File: src/rtl/instr_issue_unit.sv
// instr_issue_unit
//   Issue-side partner of the 16-bit-instruction compute unit. A short program
//   is loaded byte-serially (high byte first) into a small buffer. On start,
//   the words are issued one at a time. After each instruction that produces a
//   writeback, the unit waits for that writeback and checks it. The latest
//   result and the run status are presented to the chip outputs.
//   The instruction bus stays at NOP (16'h0000) whenever nothing is being
//   issued, because the compute unit executes its input on every enabled cycle.
//
// Optional feature:
//   ISSUE_CYCLE_COUNT_EN adds cycle_count[15:0]. It counts enabled ISSUE/WAIT
//   cycles, saturates at 16'hFFFF and is cleared by an accepted start.
//
// Ports:
//   clk, rst              clock, synchronous active-high reset
//   ena                   global enable; low freezes all state
//   load_byte, load_valid program byte stream, accepted in IDLE only
//   start                 level start request, acted on in IDLE only
//   instruction           to the compute unit; 16'h0000 except in the issue cycle
//   instr_valid           high during the issue cycle
//   data, data_valid      writeback from the compute unit
//   reg_id                writeback target register
//   result_data           data of the last accepted writeback
//   result_reg            register of the last accepted writeback
//   result_valid          one-cycle pulse per accepted writeback
//   busy                  high in ISSUE/WAIT
//   done                  one-cycle pulse when a run ends
//   error                 sticky fault flag (timeout or wrong reg_id)
//   pc                    current program counter
//   cycle_count           (ISSUE_CYCLE_COUNT_EN only) issue/wait cycle count
module instr_issue_unit #(
  parameter int PROG_DEPTH = 16,
  parameter int ADDR_W     = 4,
  parameter int TIMEOUT    = 15
) (
  input  logic              clk,
  input  logic              rst,
  input  logic              ena,
  input  logic [7:0]        load_byte,
  input  logic              load_valid,
  input  logic              start,
  output logic [15:0]       instruction,
  output logic              instr_valid,
  input  logic [7:0]        data,
  input  logic              data_valid,
  input  logic [3:0]        reg_id,
  output logic [7:0]        result_data,
  output logic [3:0]        result_reg,
  output logic              result_valid,
  output logic              busy,
  output logic              done,
  output logic              error,
`ifdef ISSUE_CYCLE_COUNT_EN
  output logic [15:0]       cycle_count,
`endif
  output logic [ADDR_W-1:0] pc
);

  localparam int LEN_W = ADDR_W + 1;
  localparam int TMO_W = 4;

  typedef enum logic [1:0] {S_IDLE, S_ISSUE, S_WAIT, S_END} state_t;

  function automatic logic [LEN_W-1:0] sat_len_inc(input logic [LEN_W-1:0] v);
    if (v == LEN_W'(PROG_DEPTH)) return v;
    return v + LEN_W'(1);
  endfunction

  state_t              state, state_d;
  logic [ADDR_W-1:0]   pc_d;
  logic [ADDR_W-1:0]   load_ptr, load_ptr_d;
  logic [LEN_W-1:0]    prog_len, prog_len_d;
  logic                byte_phase, byte_phase_d;
  logic [TMO_W-1:0]    tmo_cnt, tmo_cnt_d;
  logic                error_d;
  logic [7:0]          result_data_d;
  logic [3:0]          result_reg_d;
  logic                rv_p1, rv_d;
  logic                hi_we, mem_we;
  logic [7:0]          hi_byte;
  logic [15:0]         mem [PROG_DEPTH];
  logic [15:0]         cur_word;
  logic [3:0]          op;
  logic                last_word;

  // pc holds during WAIT and memory is only written in IDLE, so mem[pc]
  // is still the outstanding instruction while its writeback is awaited.
  assign cur_word  = mem[pc];
  assign op        = cur_word[15:12];
  assign last_word = (({1'b0, pc} + LEN_W'(1)) == prog_len);

  assign busy         = (state == S_ISSUE) || (state == S_WAIT);
  assign result_valid = rv_p1 & ena;

  always_comb begin
    state_d       = state;
    pc_d          = pc;
    load_ptr_d    = load_ptr;
    prog_len_d    = prog_len;
    byte_phase_d  = byte_phase;
    tmo_cnt_d     = tmo_cnt;
    error_d       = error;
    result_data_d = result_data;
    result_reg_d  = result_reg;
    rv_d          = 1'b0;
    hi_we         = 1'b0;
    mem_we        = 1'b0;
    instruction   = 16'h0000;
    instr_valid   = 1'b0;
    done          = 1'b0;
    if (ena) begin
      unique case (state)
        S_IDLE: begin
          // start takes priority; a byte arriving with it is dropped
          if (start) begin
            if (prog_len != '0) begin
              error_d = 1'b0;
              pc_d    = '0;
              state_d = S_ISSUE;
            end else begin
              done = 1'b1;
            end
          end else if (load_valid) begin
            byte_phase_d = ~byte_phase;
            if (!byte_phase) begin
              hi_we = 1'b1;
            end else begin
              mem_we     = 1'b1;
              load_ptr_d = load_ptr + ADDR_W'(1);
              prog_len_d = sat_len_inc(prog_len);
            end
          end
        end
        S_ISSUE: begin
          if (op == 4'hF) begin
            state_d = S_END;
          end else begin
            instruction = cur_word;
            instr_valid = 1'b1;
            if (op != 4'h0 && !op[3]) begin
              tmo_cnt_d = '0;
              state_d   = S_WAIT;
            end else if (last_word) begin
              state_d = S_END;
            end else begin
              pc_d = pc + ADDR_W'(1);
            end
          end
        end
        S_WAIT: begin
          // a writeback is checked before the timeout, so data arriving on
          // the cycle the counter hits TIMEOUT is still accepted
          if (data_valid) begin
            if (reg_id == cur_word[11:8]) begin
              result_data_d = data;
              result_reg_d  = reg_id;
              rv_d          = 1'b1;
              if (last_word) begin
                state_d = S_END;
              end else begin
                pc_d    = pc + ADDR_W'(1);
                state_d = S_ISSUE;
              end
            end else begin
              error_d = 1'b1;
              state_d = S_END;
            end
          end else if (tmo_cnt == TMO_W'(TIMEOUT)) begin
            error_d = 1'b1;
            state_d = S_END;
          end else begin
            tmo_cnt_d = tmo_cnt + TMO_W'(1);
          end
        end
        S_END: begin
          done    = 1'b1;
          state_d = S_IDLE;
        end
        default: state_d = S_IDLE;
      endcase
    end
  end

  always_ff @(posedge clk) begin
    if (rst) begin
      state       <= S_IDLE;
      pc          <= '0;
      load_ptr    <= '0;
      prog_len    <= '0;
      byte_phase  <= 1'b0;
      tmo_cnt     <= '0;
      error       <= 1'b0;
      result_data <= '0;
      result_reg  <= '0;
      rv_p1       <= 1'b0;
    end else begin
      state       <= state_d;
      pc          <= pc_d;
      load_ptr    <= load_ptr_d;
      prog_len    <= prog_len_d;
      byte_phase  <= byte_phase_d;
      tmo_cnt     <= tmo_cnt_d;
      error       <= error_d;
      result_data <= result_data_d;
      result_reg  <= result_reg_d;
      rv_p1       <= rv_d;
    end
  end

  always_ff @(posedge clk) begin
    if (hi_we)  hi_byte       <= load_byte;
    if (mem_we) mem[load_ptr] <= {hi_byte, load_byte};
  end

`ifdef ISSUE_CYCLE_COUNT_EN
  function automatic logic [15:0] sat_cnt16_inc(input logic [15:0] v);
    if (v == 16'hFFFF) return v;
    return v + 16'd1;
  endfunction

  logic [15:0] cycle_count_d;

  always_comb begin
    cycle_count_d = cycle_count;
    if (ena) begin
      if (state == S_IDLE && start && prog_len != '0)
        cycle_count_d = '0;
      else if (state == S_ISSUE || state == S_WAIT)
        cycle_count_d = sat_cnt16_inc(cycle_count);
    end
  end

  always_ff @(posedge clk) begin
    if (rst) cycle_count <= '0;
    else     cycle_count <= cycle_count_d;
  end
`endif

endmodule

File: config.mk
export PLATFORM = asap7
export DESIGN_NAME = instr_issue_unit
export DESIGN_NICKNAME = d
export VERILOG_FILES = /design/src/rtl/instr_issue_unit.sv
export SDC_FILE = /design/constraint.sdc
export NUM_CORES = 1
export LEC_CHECK = 0
export BUFFER_PORTS_ARGS = -buffer_cell BUFx2_ASAP7_75t_R
export CORE_MARGIN = 2
export CORE_UTILIZATION = 46
export CORNER = BC
export CTS_CLUSTER_SIZE = 20
export DETAILED_ROUTE_END_ITERATION = 10
export GPL_TIMING_DRIVEN = 0
export SLEW_MARGIN = 40
export SYNTH_ARGS = -nofsm -noshare
export SYNTH_HDL_FRONTEND = slang
export SYNTH_SLANG_ARGS = --single-unit
File: constraint.sdc
# times in ps, capacitances in fF
create_clock -name clk -period 785 [get_ports clk]
set_input_delay 117.75 -clock clk [delete_from_list [all_inputs] [get_ports clk]]
set_output_delay 117.75 -clock clk [all_outputs]
set_load 2 [all_outputs]
==> results of run 1 <==
[routing by layer]
| metal | global-route usage (%) | part of all wire, % | vias up |
|---|---|---|---|
| M3 | 22.3 | 50 | 976 |
| M1 | - | - | 6045 |
| M5 | 1.79 | 2.5 | 0 |
| M7 | 0 | 0 | - |
| M6 | 0 | 0 | 0 |
| M2 | 24.6 | 40 | 9247 |
| M4 | 1.77 | 7.8 | 100 |
[stage by stage]
step	hold slack [ps]	power (W)	instance area [um^2]	setup slack, ps
CTS	36.1	0.00136	234	264
global route	36.8	0.00138	234	252
detailed placement	35.8	0.000946	227	340
global placement	35.5	0.000946	227	339
finish	35.9	0.00135	234	260
floorplan	34.7	0.000893	219	402
[area by class of cell]
type / instances / area share, %
flip-flops and latches: 302 / 37.7
multi-input cells: 1112 / 47.7
repair buffers: 53 / 1.65
inverters: 161 / 3.03
plain buffers: 157 / 5.26
clock buffers: 21 / 2.48
well taps: 160 / 2.00
clock inverters: 2 / 0.156
[kinds of logic (layout without fill, tap and decap cells)]
family          after synthesis  count (layout)  share of synthesized area (%)
buf+inv                     318             394                           8.85
simple gates                589             589                           23.8
compound gates              515             515                           26.5
flops                       302             302                           40.2
xor+xnor                      8               8                          0.586
[where the power goes]
part / total [W] / internal (W) / switching (W) / leakage, nW
registers: 0.000633 / 0.000619 / 0.0000134 / 43.0
clock network: 0.000425 / 0.000211 / 0.000214 / 6.10
logic: 0.000296 / 0.000136 / 0.000160 / 119
total: 0.00135 / 0.000967 / 0.000387 / 168
[cells in the mapped netlist (all sizes together)]
cell type,number
AO31,1
OR3,58
OR2,6
AO21,161
AOI211,3
XNOR2,6
OAI21,13
AO22,2
AND2,54
AOI22,1
OR4,3
AOI21,102
OA31,1
XOR2,2
NAND2,171
DFFHQN,302
AO33,4
OR5,5
AND5,4
AND3,189
OA33,8
INV,161
OA21,59
OA211,130
NOR3,3
AND4,5
AO32,4
AO211,23
NOR2,91
AO221,3
BUF,157
[worst max path at each step]
stage,start,endpoint,slack (ps),cells past startpoint
after floorplan,flip-flop,instruction[0],402,10
after global placement,flip-flop,instruction[0],339,11
after detailed placement,flip-flop,instruction[0],340,11
after CTS,flip-flop,instruction[0],264,11
after global routing,flip-flop,instruction[1],252,11
final,flip-flop,instruction[0],260,11
==> results.txt, run 1 <==
final hold violations - 0
clk buf depth - 3
routed via count - 16.4k
Total Negative Setup Slacks - 0 ps
WL/cell - 3.08 um
WP buf/inv - 6
slowest CP cell - DFFHQNx1
multi-input logic area - 111 um^2
Slew headroom - 68.9%
Horiz. Die Dim - 25.8 um
Die Span Y - 25.8 um
Critical Path Sink Type - output pin
CP arrival - 407 ps
max reg flops - 256
r2r setup slk - 452 ps
first-pass GRT wire length - 8730 um
PortBufs - 53
crit-path max cell delay - 59 ps
fraction of layout cells with a size suffix above 1 - 29.3%
# diodes - 0
most used cell, CP - BUFx2
Synth Warn # - 1
DRT Pass-1 Iters - 4
clock latency at the later pin of the worst-skew pair - 72 ps
M2 Wirelength - 2420 um
RePlAce Congestion - 0.633
# rows - 80
post-detail-place hpwl - 4460 um
gr ovfl total - 0
Clk pin slew, worst setup/hold paths - 13 ps
fmax - 1900 MHz
critical path type - flip-flop to output pin
hold path cells - 1
Routed WL - 6060 um
sequential cell area fraction in the yosys report - 40.2%
Hold Path Class - flip-flop to flip-flop
placed insts - 1,945
crit-path cells - BUFx6f, BUFx2, OA211x2, OA33x2, AND4x1, AO21x1, BUFx3, INVx1, BUFx2, OA21x2, BUFx2
Reg2Reg Depth - 10
hold buffers post-CTS - 0
Synth area leaders - DFFHQNx1, AND3x1, OA211x2
Top reg by flops - mem
RR Endpoint - tmo_cnt[2]
Max rail drop VDD - 0.00295 V
DRC - 0
Routed Antenna Nets - 0
TritonCTS clock tree - built
Worst Skew - 8.74 ps
pin count of the biggest net entering global routing - 21
Distinct cells, synth - 35
FF+latch count, synth - 302
Fillers - 2,485
period utilisation layout - 66.9%
cell taking the most area after synthesis - DFFHQNx1
worst slew pin tran - 99.7 ps
Slew Limit Fails - 0
unrepaired setup endpoints after global routing - false
Req. time, crit path - 667 ps
GRT Util Overall - 10.5%
registers with the most flip-flops - mem: 256 flops, hi_byte: 8 flops, result_data: 8 flops
Initial Util - 46.6%
power per cell area - 5800 mW/mm^2
Max-Cap Viols - 0
total clock buffers created by CTS - 19
status - finished clean
commonest non-fill, non-tap cells in the layout - DFFHQNx1, BUFx2, AND3x1
Top delay family on crit path - buffers and inverters
number of DRC markers in iteration 0 - 514
Final min period - 525 ps
top-area cell type share of the netlist area - 40.2%
CTS root buf - BUFx8
FF+latch area - 88.1 um^2
Worst setup SP type - flip-flop
peak fanout along the critical path - 10
fin cells - 1,968
Min-Delay Startpoint - mem[10][9]
Vias/cell - 8.32
mapped cell area - 219 um^2
P_leak - 168 nW
clock net sink count - 302
area of the core - 470 um^2
Syn Inst Count - 1,732
DR WL M3 - 3020 um
# Post-CTS Setup Buffers - 0
I/O pin cnt - 63
Layout area overhead - 6.71%
post-synthesis net count - 1,758
vias in the first global route - 14.1k
CTS H-Tree Depth - 1
commonest non-fill, non-tap cell in the layout - DFFHQNx1
M4 wire len - 473 um
hold path endpoint - mem[10][9]
final setup vio count - 0
Avg Cell Area, Syn - 0.126 um^2
PostCTS Resize Cnt - 0
Layout Utilization - 49.7%
nets@finish - 1,832
die footprint - 666 um^2
(Power assumes the default switching activity.)
==> inputs of run 2 (changes only) <==
ABC_AREA = 1   (was default)
PLACE_DENSITY = 0.67   (was default)
clock period = 420 ps   (was 785 ps; I/O delays follow)
==> results.txt, run 2 <==
status - finished clean
# diodes - 0 (unchanged)
pre-CTS setup slack - 62.5 ps (-278 ps)
clk buf depth - 3 (unchanged)
ys flop type - DFFHQNx1
routed via count - 16.2k (-1.2%)
most used cell, CP - NOR2x1
Avg Cell Area, Syn - 0.127 um^2 (+0.45%)
crit-path max cell delay - 45 ps (-14 ps)
clock latency at the later pin of the worst-skew pair - 70 ps (-2 ps)
Horiz. Die Dim - 26.1 um (+1.3%)
Die Span Y - 26.1 um (+1.3%)
CP arrival - 347 ps (-60 ps)
gr ovfl total - 0 (unchanged)
I/O pin cnt - 63 (unchanged)
area of the core - 483 um^2 (+2.8%)
Synth area leaders - DFFHQNx1, OA21x2, NAND2x1
unrepaired setup endpoints after global routing - true
post-detail-place hpwl - 4340 um (-2.7%)
Clk pin slew, worst setup/hold paths - 14 ps (about the same)
Async SR Flop Fraction - 0% (unchanged)
RePlAce Congestion - 0.597 (-5.8%)
commonest non-fill, non-tap cell in the layout - DFFHQNx1
hold buffers post-CTS - 0 (unchanged)
crit-path cells - INVx2, BUFx6f, BUFx12f, AO21x1, NOR2x1, OAI21x1, NOR2x1, NOR2x1, NOR2x1, NAND2x2, AND3x4, BUFx4, OA21x2, BUFx2
Hold Path Class - input pin to flip-flop
post-synthesis simple-gate area fraction - 22.5% (-1.3 points)
CTS root buf - BUFx8
Total Negative Setup Slacks - 0 ps (unchanged)
TritonCTS clock tree - built
Worst Skew - 6.75 ps (-1.99 ps)
FF+latch count, synth - 302 (unchanged)
XOR/XNOR share of the synthesized area - 0.569% (-0.017 points)
die footprint - 683 um^2 (+2.5%)
Post-synth top cells - DFFHQNx1, OA21x2, NAND2x1, AO21x1, NOR2x1
period utilisation layout - 97.7%
Compound-Gate Fraction of Synth Area - 30.3% (+3.8 points)
Slew Limit Fails - 0 (unchanged)
Initial Util - 46.7% (+0.11 points)
power per cell area - 10,200 mW/mm^2 (+76%)
Top reg by flops - mem
worst slew pin tran - 64.9 ps (-34.8 ps)
critical path type - flip-flop to output pin
post-synthesis net count - 1,802 (+2.5%)
GRT Util Overall - 10.1% (-0.39 points)
Worst setup SP type - flip-flop
vias in the first global route - 14.3k (+1.5%)
P_leak - 177 nW (+5.4%)
cell taking the most area after synthesis - DFFHQNx1
max reg flops - 256 (unchanged)
mapped cell area - 226 um^2 (+3.0%)
clock net sink count - 302 (unchanged)
Adder-Cell Fraction of Synth Area - 0% (unchanged)
placed insts - 1,999 (+2.8%)
total clock buffers created by CTS - 19 (unchanged)
Layout area overhead - 7.89%
commonest non-fill, non-tap cells in the layout - DFFHQNx1, OA21x2, NAND2x1
final hold violations - 0 (unchanged)
fraction of layout cells with a size suffix above 1 - 31.1% (+1.9 points)
fin cells - 2,041 (+3.7%)
# rows - 81 (+1.3%)
top-area cell type share of the netlist area - 39.1% (-1.2 points)
sequential cell area fraction in the yosys report - 39.1% (-1.2 points)
Final min period - 410 ps
final setup vio count - 0 (unchanged)
Synth Warn # - 1 (unchanged)
DRC - 0 (unchanged)
Critical Path Sink Type - output pin
peak fanout along the critical path - 10 (unchanged)
Vias/cell - 7.92 (-4.7%)
pin count of the biggest net entering global routing - 21 (unchanged)
Distinct cells, synth - 33 (-5.7%)
Final Instance Area - 243 um^2 (+4.1%)
number of DRC markers in iteration 0 - 246 (-52%)
Syn Inst Count - 1,776 (+2.5%)
Max-Cap Viols - 0 (unchanged)
first-pass GRT wire length - 8520 um (-2.3%)
Final WS setup - 9.74 ps (-250 ps)
Max rail drop VDD - 0.00626 V (+110%)
nets@finish - 1,904 (+3.9%)
Slew headroom - 79.7% (+11 points)
Routed Antenna Nets - 0 (unchanged)
fmax - 2440 MHz
WL/cell - 2.88 um (-6.5%)
main combinational cell family by area after synthesis - compound AO/OA/AOI/OAI gates
PortBufs - 61 (+15%)
Req. time, crit path - 357 ps (-310 ps)
registers with the most flip-flops - mem: 256 flops, hi_byte: 8 flops, result_data: 8 flops
DRT Pass-1 Iters - 4 (unchanged)
Post-DP Area - 235 um^2 (+3.2%)
Routed WL - 5870 um (-3.1%)
CTS H-Tree Depth - 1 (unchanged)
top-count cell post-synth - DFFHQNx1
slowest CP cell - DFFHQNx1
-- run 2: changes by cell type in the layout (fill, tap and decap cells not counted), sizes merged, moves of 35 or more --
cell / previous run / this run
OR3: 58 / 0
OAI21: 13 / 108
INV: 163 / 122
AND3: 189 / 35
NOR2: 91 / 197
NAND2: 171 / 236
AO21: 161 / 196
OA21: 59 / 267
OA211: 130 / 1
-- run 2: final cells by class --
cell class	count	area, um^2
Sequential cell	302	88.1
Timing Repair Buffer	82	6.37
Buffer	135	12.0
Clock buffer	20	5.73
Tap cell	162	4.72
Multi-Input combinational cell	1217	120
Clock inverter	2	0.554
Inverter	121	5.41
Fill cell	2548	240
-- run 2: critical path: cells and delay by family (launching register included) --
family	cells	cell delay, ps
compound gates	3	48
buf+inv	5	84
flops	1	45
simple gates	6	85
-- run 2: logic make-up (layout without fill, tap and decap cells) --
kind of cell    count (synthesis)  after routing
simple gates                  544            544
xor+xnor                        8              8
compound gates                665            665
buf+inv                       257            360
flops                         302            302
-- run 2: stage by stage --
step,power [W],hold slack (ps),util [%]
after CTS,0.00247,9.12,50.0
after floorplan,0.00162,35.1,-
after global placement,0.00171,36.0,48.6
after detailed placement,0.00171,37.7,48.6
after global routing,0.00253,9.04,50.4
final,0.00248,11.2,50.4
-- run 2: where the power goes --
| group | total, W | leakage, nW | internal [W] | switching [W] |
|---|---|---|---|---|
| logic | 0.000507 | 131 | 0.000202 | 0.000306 |
| clock network | 0.000787 | 6.08 | 0.000392 | 0.000395 |
| registers | 0.00119 | 40.3 | 0.00115 | 0.0000332 |
-- run 2: per-layer routing --
| layer | routed length, um | track usage (%) | vias to the layer above |
|---|---|---|---|
| M1 | - | - | 6011 |
| M3 | 2880 | 21.2 | 905 |
| M6 | 0 | 0 | 0 |
| M4 | 515 | 1.59 | 94 |
| M2 | 2370 | 24.6 | 9164 |
| M7 | 0 | 0 | - |
| M5 | 109 | 1.28 | 0 |
-- run 2: path summary, 6_finish.rpt --
| check | from | to | slack, ps | depth (start not counted) |
|---|---|---|---|---|
| setup / recovery | flip-flop | instruction[10] | 10 | 14 |
| hold / removal | data[7] | result_data[7] | 11 | 3 |
| setup reg to reg | flip-flop | result_data[0] | 105 | 18 |
| hold reg to reg | error | error | 38 | 1 |
-- run 2: timing repair --
item | CTS | global route
setup buffers | 4 | 15
pin swaps | 3 | 19
cloned | 0 | 2
setup endpoints to repair | 9 | 16
hold endpoints to repair | 0 | 0
gates resized for setup | 1 | 16
==> inputs of run 3 (changes only) <==
ABC_AREA = default   (was 1)
==> results.txt, run 3 (synthesis results as in run 1) <==
CP arrival - 346 ps (about the same)
P_leak - 170 nW (-4.2%)
Top delay family on crit path - buffers and inverters
Worst Skew - 9.16 ps (+2.41 ps)
fraction of layout cells with a size suffix above 1 - 29.6% (-1.6 points)
power per cell area - 10,800 mW/mm^2 (+6.0%)
Int Power - 0.00183 W (+4.8%)
DRC - 0 (unchanged)
Reg2Reg Depth - 12 (-6)
CTS root buf - BUFx8
Slew Limit Fails - 0 (unchanged)
number of DRC markers in iteration 0 - 444 (+80%)
slowest CP cell - DFFHQNx1
Final Instance Area - 235 um^2 (-3.5%)
registers with the most flip-flops - mem: 256 flops, hi_byte: 8 flops, result_data: 8 flops
Sw Pwr - 0.000705 W (-3.8%)
Req. time, crit path - 357 ps (about the same)
Post-DP Area - 227 um^2 (-3.1%)
Vias/cell - 8.31 (+4.8%)
area of the core - 470 um^2 (-2.7%)
crit-path cells - BUFx6f, BUFx6f, BUFx3, BUFx3, BUFx4f, NAND2x1, OA211x2, OR3x1, OA211x2, OA21x2, BUFx2
PortBufs - 53 (-13%)
commonest non-fill, non-tap cells in the layout - DFFHQNx1, AND3x1, BUFx2
post-detail-place hpwl - 4260 um (-1.9%)
vias in the first global route - 13.9k (-2.5%)
fmax - 2440 MHz (+0.20%)
Clock power frac - 31.5% (-0.2 points)
Top reg by flops - mem
final hold slack - 17.6 ps (+6.40 ps)
Hold Path Class - input pin to flip-flop
hold path cells - 2 (-1)
final setup vio count - 0 (unchanged)
WP buf/inv - 6 (+1)
DRT Pass-1 Iters - 4 (unchanged)
Routed WL - 5810 um (-1.0%)
final hold violations - 0 (unchanged)
Fillers - 2,358 (-7.5%)
nets@finish - 1,837 (-3.5%)
pin count of the biggest net entering global routing - 21 (unchanged)
commonest non-fill, non-tap cell in the layout - DFFHQNx1
r2r setup slk - 94 ps (-11 ps)
Horiz. Die Dim - 25.8 um (-1.2%)
hold path endpoint - tmo_cnt[3]
Initial Util - 46.6% (-0.11 points)
placed insts - 1,945 (-2.7%)
clock latency at the later pin of the worst-skew pair - 70 ps (about the same)
Clk pin slew, worst setup/hold paths - 14 ps (about the same)
gr ovfl total - 0 (unchanged)
Critical Path Sink Type - output pin
WL/cell - 2.95 um (+2.4%)
RR Endpoint - result_data[4]
Worst setup SP type - flip-flop
die footprint - 666 um^2 (-2.5%)
pre-CTS setup slack - 41.1 ps (-21.5 ps)
worst slew pin tran - 101 ps (+35.6 ps)
Total Negative Setup Slacks - 0 ps (unchanged)
clock net sink count - 302 (unchanged)
status - finished clean
fin cells - 1,973 (-3.3%)
clk buf depth - 3 (unchanged)
TritonCTS clock tree - built
max reg flops - 256 (unchanged)
RePlAce Congestion - 0.626 (+4.9%)
Slew headroom - 68.6% (-11 points)
Logic pwr share - 21.9% (+1.5 points)
CTS H-Tree Depth - 1 (unchanged)
peak fanout along the critical path - 19 (+9)
routed via count - 16.4k (+1.3%)
Min-Delay Startpoint - rst
period utilisation layout - 97.5% (-0.20 points)
first-pass GRT wire length - 8370 um (-1.8%)
total clock buffers created by CTS - 19 (unchanged)
sequential power share - 46.6% (-1.2 points)
I/O pin cnt - 63 (unchanged)
unrepaired setup endpoints after global routing - false
# diodes - 0 (unchanged)
crit-path max cell delay - 39 ps (-6 ps)
GRT Util Overall - 9.99% (-0.089 points)
Die Span Y - 25.8 um (-1.2%)
Max rail drop VDD - 0.00542 V (-13%)
sw frac - 27.8% (-1.8 points)
Final min period - 409 ps (-0.829 ps)
critical path type - flip-flop to output pin
Routed Antenna Nets - 0 (unchanged)
Max-Cap Viols - 0 (unchanged)
Final WS setup - 10.6 ps (+0.829 ps)
# rows - 80 (-1.2%)
Layout area overhead - 7.19%
## run 3: what timing repair did
| item | CTS | global route |
|---|---|---|
| hold buffers | 0 | 0 |
| gates resized for setup | 11 | 7 |
| pin swaps | 1 | 0 |
| setup endpoints to repair | 12 | 9 |
| setup buffers | 4 | 3 |
## run 3: layout make-up
cell class                      instances  area [um^2]  area share (%)
Multi-Input combinational cell       1112          111            47.5
Sequential cell                       302         88.1            37.5
Buffer                                155         12.4            5.27
Inverter                              161         7.10            3.03
Clock buffer                           22         6.12            2.61
Tap cell                              160         4.67            1.99
Timing Repair Buffer                   60         4.53            1.93
Clock inverter                          1        0.321           0.137
## run 3: worst max-delay path by stage
stage	startpoint	cells after the start	to	slack (ps)
after detailed placement	flip-flop	11	instruction[1]	41
after floorplan	flip-flop	10	instruction[0]	91
after global placement	flip-flop	11	instruction[1]	39
after CTS	flip-flop	12	instruction[1]	2
after global routing	flip-flop	12	instruction[1]	2
final	flip-flop	11	instruction[6]	11
## run 3: metrics by stage
step           power, W  utilization, %
2_1_floorplan   0.00167               -
3_3_place_gp    0.00176            48.4
3_5_place_dp    0.00176            48.4
4_1_cts         0.00253            49.8
5_1_grt         0.00259            49.9
6_report        0.00254            49.9
## run 3: power groups by stage
stage / logic (W) / clock network (W) / registers (W)
floorplan: 0.000450 / 0 / 0.00122
global placement: 0.000537 / 0 / 0.00122
detailed placement: 0.000538 / 0 / 0.00122
CTS: 0.000545 / 0.000798 / 0.00118
global route: 0.000574 / 0.000829 / 0.00118
finish: 0.000555 / 0.000800 / 0.00118
## run 3: routing by layer
| metal | global-route usage (%) | up-vias | routed length (um) |
|---|---|---|---|
| M7 | 0 | - | 0 |
| M6 | 0 | 0 | 0 |
| M5 | 1.57 | 0 | 118 |
| M4 | 2.08 | 88 | 611 |
| M3 | 20.9 | 1134 | 2870 |
| M2 | 23.6 | 9109 | 2210 |
| M1 | - | 6055 | - |
